File: src/rtl/imc_arbiter_pkg.sv
// Shared types and defaults for the IMC round-robin arbiter.
package imc_arb_pkg;

    typedef enum logic [1:0] {IDLE, ISSUE, WAIT, RESP} state_t;

    localparam int unsigned DEF_N_REQ   = 2;
    localparam int unsigned DEF_W       = 16;
    localparam int unsigned DEF_RW      = 32;
    localparam int unsigned DEF_TIMEOUT = 64;

    // Index width for a value range of n entries (at least 1 bit).
    function automatic int unsigned idx_w(input int unsigned n);
        return (n > 1) ? $clog2(n) : 1;
    endfunction

endpackage

File: src/rtl/imc_arbiter_if.sv
// Requester and IMC-side signals of the arbiter; slave is the arbiter's view.
interface imc_arbiter_if
    import imc_arb_pkg::*;
#(
    parameter int unsigned N_REQ = DEF_N_REQ,
    parameter int unsigned W     = DEF_W,
    parameter int unsigned RW    = DEF_RW
);
    logic [N_REQ-1:0]        req_valid;
    logic [N_REQ-1:0][W-1:0] req_a;
    logic [N_REQ-1:0][W-1:0] req_b;
    logic [N_REQ-1:0][W-1:0] req_c;
    logic [N_REQ-1:0][W-1:0] req_d;
    logic [N_REQ-1:0]        req_accept;
    logic [N_REQ-1:0]        resp_valid;
    logic [RW-1:0]           resp_data;
    logic                    resp_err;
    logic                    imc_ready;
    logic                    imc_start;
    logic [W-1:0]            a;
    logic [W-1:0]            b;
    logic [W-1:0]            c;
    logic [W-1:0]            d;
    logic                    imc_done;
    logic [RW-1:0]           imc_result;

    modport slave (
        input  req_valid, req_a, req_b, req_c, req_d, imc_ready, imc_done, imc_result,
        output req_accept, resp_valid, resp_data, resp_err, imc_start, a, b, c, d
    );

    modport master (
        output req_valid, req_a, req_b, req_c, req_d, imc_ready, imc_done, imc_result,
        input  req_accept, resp_valid, resp_data, resp_err, imc_start, a, b, c, d
    );
endinterface

File: src/rtl/imc_arbiter_rr_pick.sv
// Combinational round-robin picker: first set request after last_i, wrapping.
module rr_pick #(
    parameter int unsigned N_REQ = 2,
    parameter int unsigned IW    = 1
) (
    input  logic [N_REQ-1:0] req_i,
    input  logic [IW-1:0]    last_i,
    output logic             found_c_o,
    output logic [IW-1:0]    g_c_o
);
    logic [IW-1:0] idx_c;

    // Scan offsets 1..N_REQ from the last grant; the first hit wins.
    always_comb begin
        found_c_o = 1'b0;
        g_c_o     = '0;
        idx_c     = '0;
        for (int unsigned k = 1; k <= N_REQ; k++) begin
            idx_c = IW'((32'(last_i) + k) % N_REQ);
            if (!found_c_o && req_i[idx_c]) begin
                found_c_o = 1'b1;
                g_c_o     = idx_c;
            end
        end
    end
endmodule

File: src/rtl/imc_arbiter.sv
// Shares one IMC unit between N_REQ requesters, one job at a time, round-robin.
module imc_arbiter
    import imc_arb_pkg::*;
#(
    parameter int unsigned N_REQ   = DEF_N_REQ,
    parameter int unsigned W       = DEF_W,
    parameter int unsigned RW      = DEF_RW,
    parameter int unsigned TIMEOUT = DEF_TIMEOUT
) (
    input  logic          clk,
    input  logic          rst_n,
    imc_arbiter_if.slave  bus
);
    localparam int unsigned IW = idx_w(N_REQ);
    localparam int unsigned CW = idx_w(TIMEOUT);

    state_t           state_q,  state_d;
    logic [IW-1:0]    grant_q,  grant_d;
    logic [IW-1:0]    last_q,   last_d;
    logic [CW-1:0]    cnt_q,    cnt_d;
    logic [W-1:0]     a_q, a_d, b_q, b_d, c_q, c_d, d_q, d_d;
    logic [RW-1:0]    result_q, result_d;
    logic             err_q,    err_d;
    logic [N_REQ-1:0] accept_q, accept_d;
    logic [N_REQ-1:0] rvalid_q, rvalid_d;
    logic             start_q,  start_d;

    logic             found_c;
    logic [IW-1:0]    pick_c;

    rr_pick #(.N_REQ(N_REQ), .IW(IW)) u_pick (
        .req_i     (bus.req_valid),
        .last_i    (last_q),
        .found_c_o (found_c),
        .g_c_o     (pick_c)
    );

    // Next-state and next-output logic; pulses default low every cycle.
    always_comb begin
        state_d  = state_q;
        grant_d  = grant_q;
        last_d   = last_q;
        cnt_d    = cnt_q;
        a_d      = a_q;
        b_d      = b_q;
        c_d      = c_q;
        d_d      = d_q;
        result_d = result_q;
        err_d    = err_q;
        accept_d = '0;
        rvalid_d = '0;
        start_d  = 1'b0;
        unique case (state_q)
            IDLE: begin
                if (bus.imc_ready && found_c) begin
                    grant_d          = pick_c;
                    a_d              = bus.req_a[pick_c];
                    b_d              = bus.req_b[pick_c];
                    c_d              = bus.req_c[pick_c];
                    d_d              = bus.req_d[pick_c];
                    accept_d[pick_c] = 1'b1;
                    start_d          = 1'b1;
                    state_d          = ISSUE;
                end
            end
            ISSUE: begin
                cnt_d   = '0;
                state_d = WAIT;
            end
            WAIT: begin
                if (bus.imc_done) begin
                    result_d          = bus.imc_result;
                    err_d             = 1'b0;
                    rvalid_d[grant_q] = 1'b1;
                    state_d           = RESP;
                end else if (cnt_q == CW'(TIMEOUT - 1)) begin
                    result_d          = '0;
                    err_d             = 1'b1;
                    rvalid_d[grant_q] = 1'b1;
                    state_d           = RESP;
                end else begin
                    cnt_d = cnt_q + CW'(1);
                end
            end
            RESP: begin
                last_d  = grant_q;
                state_d = IDLE;
            end
            default: state_d = IDLE;
        endcase
    end

    // State and output registers; reset leaves requester 0 with first priority.
    always_ff @(posedge clk or negedge rst_n) begin
        if (!rst_n) begin
            state_q  <= IDLE;
            grant_q  <= '0;
            last_q   <= IW'(N_REQ - 1);
            cnt_q    <= '0;
            a_q      <= '0;
            b_q      <= '0;
            c_q      <= '0;
            d_q      <= '0;
            result_q <= '0;
            err_q    <= 1'b0;
            accept_q <= '0;
            rvalid_q <= '0;
            start_q  <= 1'b0;
        end else begin
            state_q  <= state_d;
            grant_q  <= grant_d;
            last_q   <= last_d;
            cnt_q    <= cnt_d;
            a_q      <= a_d;
            b_q      <= b_d;
            c_q      <= c_d;
            d_q      <= d_d;
            result_q <= result_d;
            err_q    <= err_d;
            accept_q <= accept_d;
            rvalid_q <= rvalid_d;
            start_q  <= start_d;
        end
    end

    assign bus.req_accept = accept_q;
    assign bus.resp_valid = rvalid_q;
    assign bus.resp_data  = result_q;
    assign bus.resp_err   = err_q;
    assign bus.imc_start  = start_q;
    assign bus.a          = a_q;
    assign bus.b          = b_q;
    assign bus.c          = c_q;
    assign bus.d          = d_q;
endmodule
File: src/flat_wrapper.sv
// flat-port wrapper written by rule: the top's interface ports become plain ports
module imc_arbiter_flat import imc_arb_pkg::*;
#(
    parameter int unsigned N_REQ   = DEF_N_REQ,
    parameter int unsigned W       = DEF_W,
    parameter int unsigned RW      = DEF_RW,
    parameter int unsigned TIMEOUT = DEF_TIMEOUT
)
  (clk, rst_n, bus_req_valid, bus_req_a, bus_req_b, bus_req_c, bus_req_d, bus_imc_ready, bus_imc_done, bus_imc_result, bus_req_accept, bus_resp_valid, bus_resp_data, bus_resp_err, bus_imc_start, bus_a, bus_b, bus_c, bus_d);
  imc_arbiter_if #(.N_REQ(N_REQ), .W(W), .RW(RW)) bus_i ();
  input  logic clk;
  input  logic rst_n;
  input wire logic [$bits(bus_i.req_valid)-1:0] bus_req_valid;
  input wire logic [$bits(bus_i.req_a)-1:0] bus_req_a;
  input wire logic [$bits(bus_i.req_b)-1:0] bus_req_b;
  input wire logic [$bits(bus_i.req_c)-1:0] bus_req_c;
  input wire logic [$bits(bus_i.req_d)-1:0] bus_req_d;
  input wire logic [$bits(bus_i.imc_ready)-1:0] bus_imc_ready;
  input wire logic [$bits(bus_i.imc_done)-1:0] bus_imc_done;
  input wire logic [$bits(bus_i.imc_result)-1:0] bus_imc_result;
  output wire logic [$bits(bus_i.req_accept)-1:0] bus_req_accept;
  output wire logic [$bits(bus_i.resp_valid)-1:0] bus_resp_valid;
  output wire logic [$bits(bus_i.resp_data)-1:0] bus_resp_data;
  output wire logic [$bits(bus_i.resp_err)-1:0] bus_resp_err;
  output wire logic [$bits(bus_i.imc_start)-1:0] bus_imc_start;
  output wire logic [$bits(bus_i.a)-1:0] bus_a;
  output wire logic [$bits(bus_i.b)-1:0] bus_b;
  output wire logic [$bits(bus_i.c)-1:0] bus_c;
  output wire logic [$bits(bus_i.d)-1:0] bus_d;
  assign bus_i.req_valid = bus_req_valid;
  assign bus_i.req_a = bus_req_a;
  assign bus_i.req_b = bus_req_b;
  assign bus_i.req_c = bus_req_c;
  assign bus_i.req_d = bus_req_d;
  assign bus_i.imc_ready = bus_imc_ready;
  assign bus_i.imc_done = bus_imc_done;
  assign bus_i.imc_result = bus_imc_result;
  assign bus_req_accept = bus_i.req_accept;
  assign bus_resp_valid = bus_i.resp_valid;
  assign bus_resp_data = bus_i.resp_data;
  assign bus_resp_err = bus_i.resp_err;
  assign bus_imc_start = bus_i.imc_start;
  assign bus_a = bus_i.a;
  assign bus_b = bus_i.b;
  assign bus_c = bus_i.c;
  assign bus_d = bus_i.d;
  imc_arbiter #(.N_REQ(N_REQ), .W(W), .RW(RW), .TIMEOUT(TIMEOUT)) u_core (.clk(clk), .rst_n(rst_n), .bus(bus_i));
endmodule
File: config.mk
export PLATFORM = asap7
export DESIGN_NAME = imc_arbiter_flat
export DESIGN_NICKNAME = d
export VERILOG_FILES = /design/src/rtl/imc_arbiter_pkg.sv /design/src/rtl/imc_arbiter_if.sv /design/src/rtl/imc_arbiter_rr_pick.sv /design/src/rtl/imc_arbiter.sv /design/src/flat_wrapper.sv
export SDC_FILE = /design/constraint.sdc
export NUM_CORES = 1
export LEC_CHECK = 0
export BUFFER_PORTS_ARGS = -buffer_cell BUFx2_ASAP7_75t_R
export CAP_MARGIN = 10
export CORE_ASPECT_RATIO = 1.25
export CORE_MARGIN = 2
export CORE_UTILIZATION = 30
export CORNER = BC
export CTS_BUF_LIST = BUFx8_ASAP7_75t_R
export DETAILED_ROUTE_END_ITERATION = 6
export GPL_TIMING_DRIVEN = 0
export MAX_ROUTING_LAYER = M5
export PLACE_DENSITY_LB_ADDON = 0.05
export SLEW_MARGIN = 5
export SYNTH_ARGS = -nofsm -noshare
export SYNTH_HDL_FRONTEND = slang
export SYNTH_SLANG_ARGS = --single-unit
File: constraint.sdc
# times in ps, capacitances in fF
create_clock -name clk -period 160 [get_ports clk]
set_input_delay 0 -clock clk [delete_from_list [all_inputs] [get_ports clk]]
set_output_delay 0 -clock clk [all_outputs]
set_load 1 [all_outputs]
==> results.md, run 1 <==
- Result of the run: finished, violations left
- Violations in the final reports: negative hold slack, negative setup slack
- Sort of element at the start of the critical path: flop
- Clock H-tree levels: 3
- Transition time of the tightest slew-check pin: 107 ps
- Max_cap viols: 0
- Total congestion overflow after global routing: 0
- Standard-cell row count: 63
- Peak ir drop on the vdd network: 14.8 mV
- Peak clock frequency supported by timing: 5.53 GHz
- Final std cell area, no fill: 135 um^2
- Number of I/O port buffers: 267
- Minimum setup slack in the final design: -20.9 ps
- Syn-to-layout area delta: 90.1%
- Clock group share of total power: 14.5%
- Leakage Power: 64.3 nW
- Total CTS buffers: 9
- Area of combinational cells with multiple inputs: 20.2 um^2
- Root Buffer: BUFx8_ASAP7_75t_R
- Clock transition at the registers of the reported paths: 15 ps
- Top-level port count: 268
- Post-synthesis average cell area: 0.176 um^2
- Initial core utilization: 30.5%
- Clock tree from TritonCTS: built
- Arrival time at the worst endpoint: 210 ps
- Die outline area: 376 um^2
- Final Max Tran Viols: 0
- Global routing usage summed across all routing layers: 10.4%
- Last weighted congestion value of the routability-driven placer: 0.601
- Routed wl M3: 1340 um
- Maximum count of clock buffers along a single path: 2
- Mapped Area: 70.9 um^2
- Avg Vias per Cell: 5.90
- Internal portion of total power: 3.50 mW
- Portion of total power attributed to sequential cells: 35.2%
- Switch Pwr: 1.63 mW
- CP Class: reg2reg
- Hold Fails Final Rpt: 47
- Synthesis warning total: 1
- Half-perimeter wire length after detailed placement: 1930 um
- Sequential standard cell area: 42.5 um^2
- Net switching share of the total power: 31.8%
- Die outline height: 21.2 um
- Top Layer Used: M5
- Highest fanout seen on the critical path: 10
- Via count of the routed design: 7996
- Clk Latency, worst-skew pair: 43 ps
- Die width: 17.8 um
- Initial DRC count: 202
- Register area share after synthesis: 59.9%
- Fraction of layout instances using a drive strength above 1: 67.5%
- Hold/Removal Path Class: in2reg
- Power per unit of standard cell area: 38000 nW/um^2
- Hold WS: -2.48 ps
- Floorplan core area: 232 um^2
- Detailed-routing wirelength on M2: 909 um
- First-pass GRT wire length: 3790 um
- Post-placement cell area: 99.7 um^2
- Routed length per instance: 2.06 um
- Number of global-route vias before repair: 6877
- Setup repair after global routing missed its margin: yes
- Number of distinct library cells after synthesis: 26
- Kind of end point of the critical path: flop
- Hold path cells: 4
- Maximum clock skew at final layout: 2.87 ps
- PnR Total Power: 5.13 mW
- Number of optimization iterations in the first detailed-route pass: 4
- Antenna diode count: 0
- TritonCTS Sinks: 112
- Combinational power share: 50.3%
- Number of nets in the layout: 1391
- R2R depth: 6
- Gate count of the mapped netlist: 402
- Filler cell count: 1164
- Setup violation total in the final timing report: 94
- Required time of the critical path: 189 ps
- Fin crit period: 181 ps
- Number of nets with antenna violations after routing: 0
- Routed M4 length: 318 um
- Pin count of the biggest net entering global routing: 54
- Total routed wirelength: 2800 um
- Remaining routing DRC violations: 0
- Synthesis-stage register bit count: 112
- Slew Limit Headroom: 66.6%
- Final worst-path cycle share: 113%
path summary, 6_finish.rpt:
kind,from,endpoint,slack [ps]
setup reg to reg,u_core.state_q[0],u_core.bus.d[2],-21
hold / removal,bus_req_c[16],u_core.bus.c[0],-2
min in group asynchronous,rst_n,u_core.bus.a[11],9
max in group asynchronous,rst_n,u_core.state_q[1],75
hold reg to reg,u_core.bus.resp_data[16],u_core.bus.resp_data[16],46
setup / recovery,u_core.state_q[0],u_core.bus.d[2],-21
state kept, by name, summed over array words and instances (netlist names):
| signal | count |
|---|---|
| u_core.bus.resp_data | 32 |
| u_core.bus.a | 16 |
| u_core.bus.b | 16 |
| u_core.bus.c | 16 |
| u_core.bus.d | 16 |
| u_core.cnt_q | 6 |
| u_core.bus.req_accept | 2 |
| u_core.bus.resp_valid | 2 |
| u_core.state_q | 2 |
| u_core.bus.imc_start | 1 |
| u_core.bus.resp_err | 1 |
| u_core.grant_q | 1 |
| u_core.last_q | 1 |
power by group through the flow:
stage / sequential [mW] / combinational, mW / clock, mW
finish: 1.80 / 2.58 / 0.744
global route: 1.82 / 2.70 / 0.782
CTS: 1.81 / 2.44 / 0.757
detailed placement: 1.84 / 2.22 / 0
global placement: 1.84 / 2.20 / 0
floorplan: 1.82 / 1.41 / 0
cell usage after synthesis:
| master | count | share of area (%) |
|---|---|---|
| OAI21x1_ASAP7_75t_R | 7 | 1.2 |
| DFFASRHQNx1_ASAP7_75t_R | 112 | 60 |
| INVx1_ASAP7_75t_R | 108 | 6.7 |
| AO32x1_ASAP7_75t_R | 33 | 5.4 |
| BUFx2_ASAP7_75t_R | 14 | 1.4 |
| BUFx4f_ASAP7_75t_R | 5 | 0.82 |
| AO21x1_ASAP7_75t_R | 4 | 0.49 |
| OA21x2_ASAP7_75t_R | 5 | 0.72 |
| NAND2x1_ASAP7_75t_R | 5 | 0.62 |
| AOI21x1_ASAP7_75t_R | 2 | 0.33 |
| BUFx3_ASAP7_75t_R | 6 | 0.74 |
| NOR2x2_ASAP7_75t_R | 1 | 0.21 |
| AO222x2_ASAP7_75t_R | 64 | 16 |
| AND3x2_ASAP7_75t_R | 1 | 0.14 |
| OA211x2_ASAP7_75t_R | 2 | 0.33 |
| OR3x1_ASAP7_75t_R | 4 | 0.49 |
| NOR2x1_ASAP7_75t_R | 3 | 0.37 |
| BUFx12f_ASAP7_75t_R | 1 | 0.37 |
| AND4x1_ASAP7_75t_R | 2 | 0.29 |
| AND3x1_ASAP7_75t_R | 4 | 0.49 |
| AND2x2_ASAP7_75t_R | 2 | 0.25 |
| AOI221x1_ASAP7_75t_R | 1 | 0.29 |
| TIEHIx1_ASAP7_75t_R | 1 | 0.062 |
| BUFx6f_ASAP7_75t_R | 9 | 1.9 |
| OR4x1_ASAP7_75t_R | 5 | 0.72 |
| INVx2_ASAP7_75t_R | 1 | 0.082 |
cell families after synthesis:
kind of cell | synth area share (%)
compound gates | 24.5
buf+inv | 12.0
flops | 59.9
other cells | 0.0617
simple gates | 3.58
worst max-delay path, stage by stage, from the launching register on:
cell	delay [ps]
DFFASRHQNx1_ASAP7_75t_R	43
BUFx6f_ASAP7_75t_R	15
AND3x2_ASAP7_75t_R	25
AND3x4_ASAP7_75t_R	24
BUFx12f_ASAP7_75t_R	15
BUFx6f_ASAP7_75t_R	17
AO222x2_ASAP7_75t_R	20
through the flow:
stage	setup WS, ps	util, %	std cells	setup TNS (ps)
detailed placement	-22.6	42.9	908	-1745
global placement	-36.5	42.6	906	-1714
global route	-23.0	58.0	1356	-1829
finish	-20.9	58.0	1356	-1494
floorplan	-10.1	-	513	-583
CTS	-17.9	50.8	1129	-1419
metal layers:
layer,track usage [%],vias up
M1,-,3003
M2,15.2,4220
M3,15.5,606
M4,3.64,167
M5,4.98,0
M6,-,0
M7,-,-
layout by cell type (no fill, tap or decap), types with 2 or more instances in the layout:
| cell | count |
|---|---|
| BUFx2_ASAP7_75t_R | 694 |
| DFFASRHQNx1_ASAP7_75t_R | 112 |
| TIEHIx1_ASAP7_75t_R | 112 |
| INVx1_ASAP7_75t_R | 107 |
| AO222x2_ASAP7_75t_R | 64 |
| AO32x1_ASAP7_75t_R | 33 |
| BUFx6f_ASAP7_75t_R | 18 |
| BUFx3_ASAP7_75t_R | 18 |
| BUFx8_ASAP7_75t_R | 14 |
| OAI21x1_ASAP7_75t_R | 8 |
| NAND2x1_ASAP7_75t_R | 5 |
| OR4x1_ASAP7_75t_R | 5 |
| OA21x2_ASAP7_75t_R | 5 |
| AO21x1_ASAP7_75t_R | 4 |
| OR3x1_ASAP7_75t_R | 3 |
| INVx2_ASAP7_75t_R | 3 |
| BUFx12f_ASAP7_75t_R | 3 |
| NOR2x1_ASAP7_75t_R | 3 |
| AND3x1_ASAP7_75t_R | 3 |
| AND2x2_ASAP7_75t_R | 2 |
| OA211x2_ASAP7_75t_R | 2 |
| AND4x1_ASAP7_75t_R | 2 |
| AOI21x1_ASAP7_75t_R | 2 |
| BUFx16f_ASAP7_75t_R | 2 |
layout make-up:
| class | instances | share of cell area, % |
|---|---|---|
| Sequential cell | 112 | 31.5 |
| Tie cell | 112 | 3.63 |
| Buffer | 34 | 3.18 |
| Tap cell | 126 | 2.72 |
| Timing Repair Buffer | 701 | 38.5 |
| Inverter | 109 | 3.59 |
| Multi-Input combinational cell | 146 | 15.0 |
| Clock inverter | 2 | 0.0865 |
| Clock buffer | 14 | 1.82 |
what timing repair did:
item                                   CTS  global route
gates cloned                             4             0
pin swaps                                3             2
setup buffers                           12             1
gates resized for setup                 19            10
setup endpoints to repair              101           103
endpoints found under the hold margin  195           101
hold buffers                           189           227
Note: power is estimated with default switching activity, not from simulation.
==> run 2: changes to the inputs <==
--- a/config.mk
+++ b/config.mk
@@ -12,5 +12,5 @@
 export CORE_UTILIZATION = 30
 export CORNER = BC
-export CTS_BUF_LIST = BUFx8_ASAP7_75t_R
+export CTS_BUF_LIST = BUFx16f_ASAP7_75t_R
 export DETAILED_ROUTE_END_ITERATION = 6
 export GPL_TIMING_DRIVEN = 0
==> constraint.sdc (replaced) <==
# times in ps, capacitances in fF
create_clock -name clk -period 160 [get_ports clk]
set_input_delay 32 -clock clk [delete_from_list [all_inputs] [get_ports clk]]
set_output_delay 32 -clock clk [all_outputs]
set_load 1 [all_outputs]
==> results.md, run 2 (synthesized netlist as in run 1, its figures left out) <==
- Top-level port count: 268 (unchanged)
- Highest fanout seen on the critical path: 10 (unchanged)
- Antenna diode count: 0 (unchanged)
- Launching point of the worst reg2reg path: u_core.state_q[0]
- Kind of end point of the critical path: flop
- Total congestion overflow after global routing: 0 (unchanged)
- Worst hold start: bus_imc_result[11]
- Clk Latency, worst-skew pair: 39 ps (-4 ps)
- Clock tree from TritonCTS: built
- Filler cell count: 1247 (+7.1%)
- Via count of the routed design: 6041 (-24%)
- Pin count of the biggest net entering global routing: 54 (unchanged)
- Last weighted congestion value of the routability-driven placer: 0.601 (unchanged)
- Arrival time at the worst endpoint: 205 ps (-5 ps)
- Commonest cells after routing, fill and taps aside: 279 x BUFx2_ASAP7_75t_R, 112 x DFFASRHQNx1_ASAP7_75t_R, 112 x TIEHIx1_ASAP7_75t_R
- CP Class: reg2reg
- Root Buffer: BUFx16f_ASAP7_75t_R
- Max_cap viols: 0 (unchanged)
- Die outline height: 21.2 um (unchanged)
- Required time of the critical path: 184 ps (-5 ps)
- Number of I/O port buffers: 267 (unchanged)
- Minimum setup slack in the final design: -20.6 ps (+0.329 ps)
- Setup repair after global routing missed its margin: yes
- First-pass GRT wire length: 3530 um (-6.9%)
- Capturing point of the worst reg2reg path: u_core.bus.b[14]
- Avg Vias per Cell: 6.41 (+8.6%)
- Leakage Power: 47.9 nW (-25%)
- Clock transition at the registers of the reported paths: 11 ps (-4 ps)
- Maximum count of clock buffers along a single path: 2 (unchanged)
- Die outline area: 376 um^2 (unchanged)
- Detailed-routing wirelength on M2: 829 um (-8.8%)
- Setup violation total in the final timing report: 95 (+1.1%)
- Power per unit of standard cell area: 48000 nW/um^2 (+26%)
- Total CTS buffers: 9 (unchanged)
- Initial core utilization: 30.5% (unchanged)
- Floorplan core area: 232 um^2 (unchanged)
- R2R depth: 6 (unchanged)
- Standard-cell row count: 63 (unchanged)
- Hold Fails Final Rpt: 0 (-100%)
- Fraction of layout instances using a drive strength above 1: 50.9% (-17 points)
- Violations in the final reports: negative setup slack
- Worst Hold Path EP: u_core.bus.resp_data[11]
- Final worst-path cycle share: 113% (-0.21 points)
- Final Max Tran Viols: 0 (unchanged)
- Transition time of the tightest slew-check pin: 83.3 ps (-23.5 ps)
- Number of nets in the layout: 978 (-30%)
- Sort of element at the start of the critical path: flop
- Number of global-route vias before repair: 5885 (-14%)
- Fin crit period: 181 ps (-0.328 ps)
- Flip-flop count of the largest register, all copies and words added: 32 (unchanged)
- Global routing usage summed across all routing layers: 9.85% (-0.54 points)
- Maximum clock skew at final layout: 3.14 ps (+0.269 ps)
- Die width: 17.8 um (unchanged)
- Hold/Removal Path Class: in2reg
- Result of the run: finished, violations left
- Initial DRC count: 151 (-25%)
- Number of nets with antenna violations after routing: 0 (unchanged)
- Peak ir drop on the vdd network: 14.3 mV (-2.9%)
- Peak clock frequency supported by timing: 5.54 GHz (+0.18%)
- Routed wl M3: 1020 um (-24%)
- Slew Limit Headroom: 74.0% (+7.3 points)
- Setup TNS: -1497 ps (-2.97 ps)
- Commonest non-fill, non-tap cell in the layout: BUFx2_ASAP7_75t_R
- Remaining routing DRC violations: 0 (unchanged)
- Hold WS: 6.82 ps (+9.30 ps)
- Clock H-tree levels: 3 (unchanged)
- Syn-to-layout area delta: 49.1%
- Worst setup startpoint: u_core.state_q[0]
- Hold path cells: 2 (-2)
- TritonCTS Sinks: 112 (unchanged)
- Number of optimization iterations in the first detailed-route pass: 4 (unchanged)
- Reg2Reg Setup Slack: -21 ps (about the same)
- Half-perimeter wire length after detailed placement: 1930 um (unchanged)
- Routed length per instance: 2.54 um (+23%)
- Total routed wirelength: 2400 um (-14%)
- Routed M4 length: 276 um (-13%)
- Post-Place Setup Slack: -22.6 ps (unchanged)
-- run 2: cell count changes in the layout (fill, tap and decap cells not counted) --
cell                 delta
OR3x2_ASAP7_75t_R       -1
INVx2_ASAP7_75t_R       +5
OR3x1_ASAP7_75t_R       +1
BUFx3_ASAP7_75t_R       +1
BUFx2_ASAP7_75t_R     -415
BUFx6f_ASAP7_75t_R      -1
BUFx12f_ASAP7_75t_R     +2
BUFx8_ASAP7_75t_R      -14
BUFx16f_ASAP7_75t_R     +9
-- run 2: how the worst max path moves through the flow --
stage,to,depth (start not counted)
floorplan,u_core.bus.a[0],6
global placement,u_core.last_q,1
detailed placement,u_core.bus.a[6],6
CTS,u_core.bus.a[9],6
global route,u_core.bus.c[13],6
finish,u_core.bus.b[14],6
-- run 2: routing by layer --
layer | vias to the layer above | part of all wire, % | GRT usage [%]
M1 | 2177 | - | -
M2 | 3271 | 35 | 14.5
M3 | 429 | 42 | 13.5
M4 | 164 | 12 | 4.23
M5 | 0 | 11 | 5.48
M6 | 0 | 0 | -
M7 | - | 0 | -
-- run 2: critical path, cell delays in order (launching register included) --
cell and delay [ps]:
DFFASRHQNx1_ASAP7_75t_R 42, BUFx6f_ASAP7_75t_R 15, AND3x2_ASAP7_75t_R 24, OA211x2_ASAP7_75t_R 23, BUFx6f_ASAP7_75t_R 17, BUFx6f_ASAP7_75t_R 18, AO222x2_ASAP7_75t_R 19
-- run 2: cell type report --
cell class              instances  area (um^2)  area share, %
multi-input cells             146         20.2           19.1
tie cells                     112         4.90           4.63
inverters                     109         4.84           4.58
clock buffers                   9         2.89           2.73
repair buffers                288         21.9           20.7
clock inverters                 7        0.408          0.386
well taps                     126         3.67           3.47
flip-flops and latches        112         42.5           40.1
plain buffers                  34         4.52           4.27
-- run 2: power breakdown --
part	leakage (nW)	internal [mW]	switching, mW
Clock	3.16	0.524	0.401
Combinational	32.1	1.29	1.05
Sequential	12.6	1.66	0.145
-- run 2: timing repair --
action,in CTS,in global routing
pin swaps,3,3
setup buffers,14,1
cloned,4,0
hold buffers,1,0
resized for setup,21,11
endpoints found under the setup margin,101,102
endpoints found under the hold margin,17,0
-- run 2: stage by stage --
step | utilization (%) | power, mW | instance area (um^2) | instances
2_1_floorplan | - | 3.23 | 75.9 | 513
3_3_place_gp | 42.6 | 4.05 | 99.1 | 906
3_5_place_dp | 42.9 | 4.06 | 99.7 | 908
4_1_cts | 45.4 | 5.11 | 105 | 943
5_1_grt | 45.5 | 5.27 | 106 | 943
6_report | 45.5 | 5.07 | 106 | 943
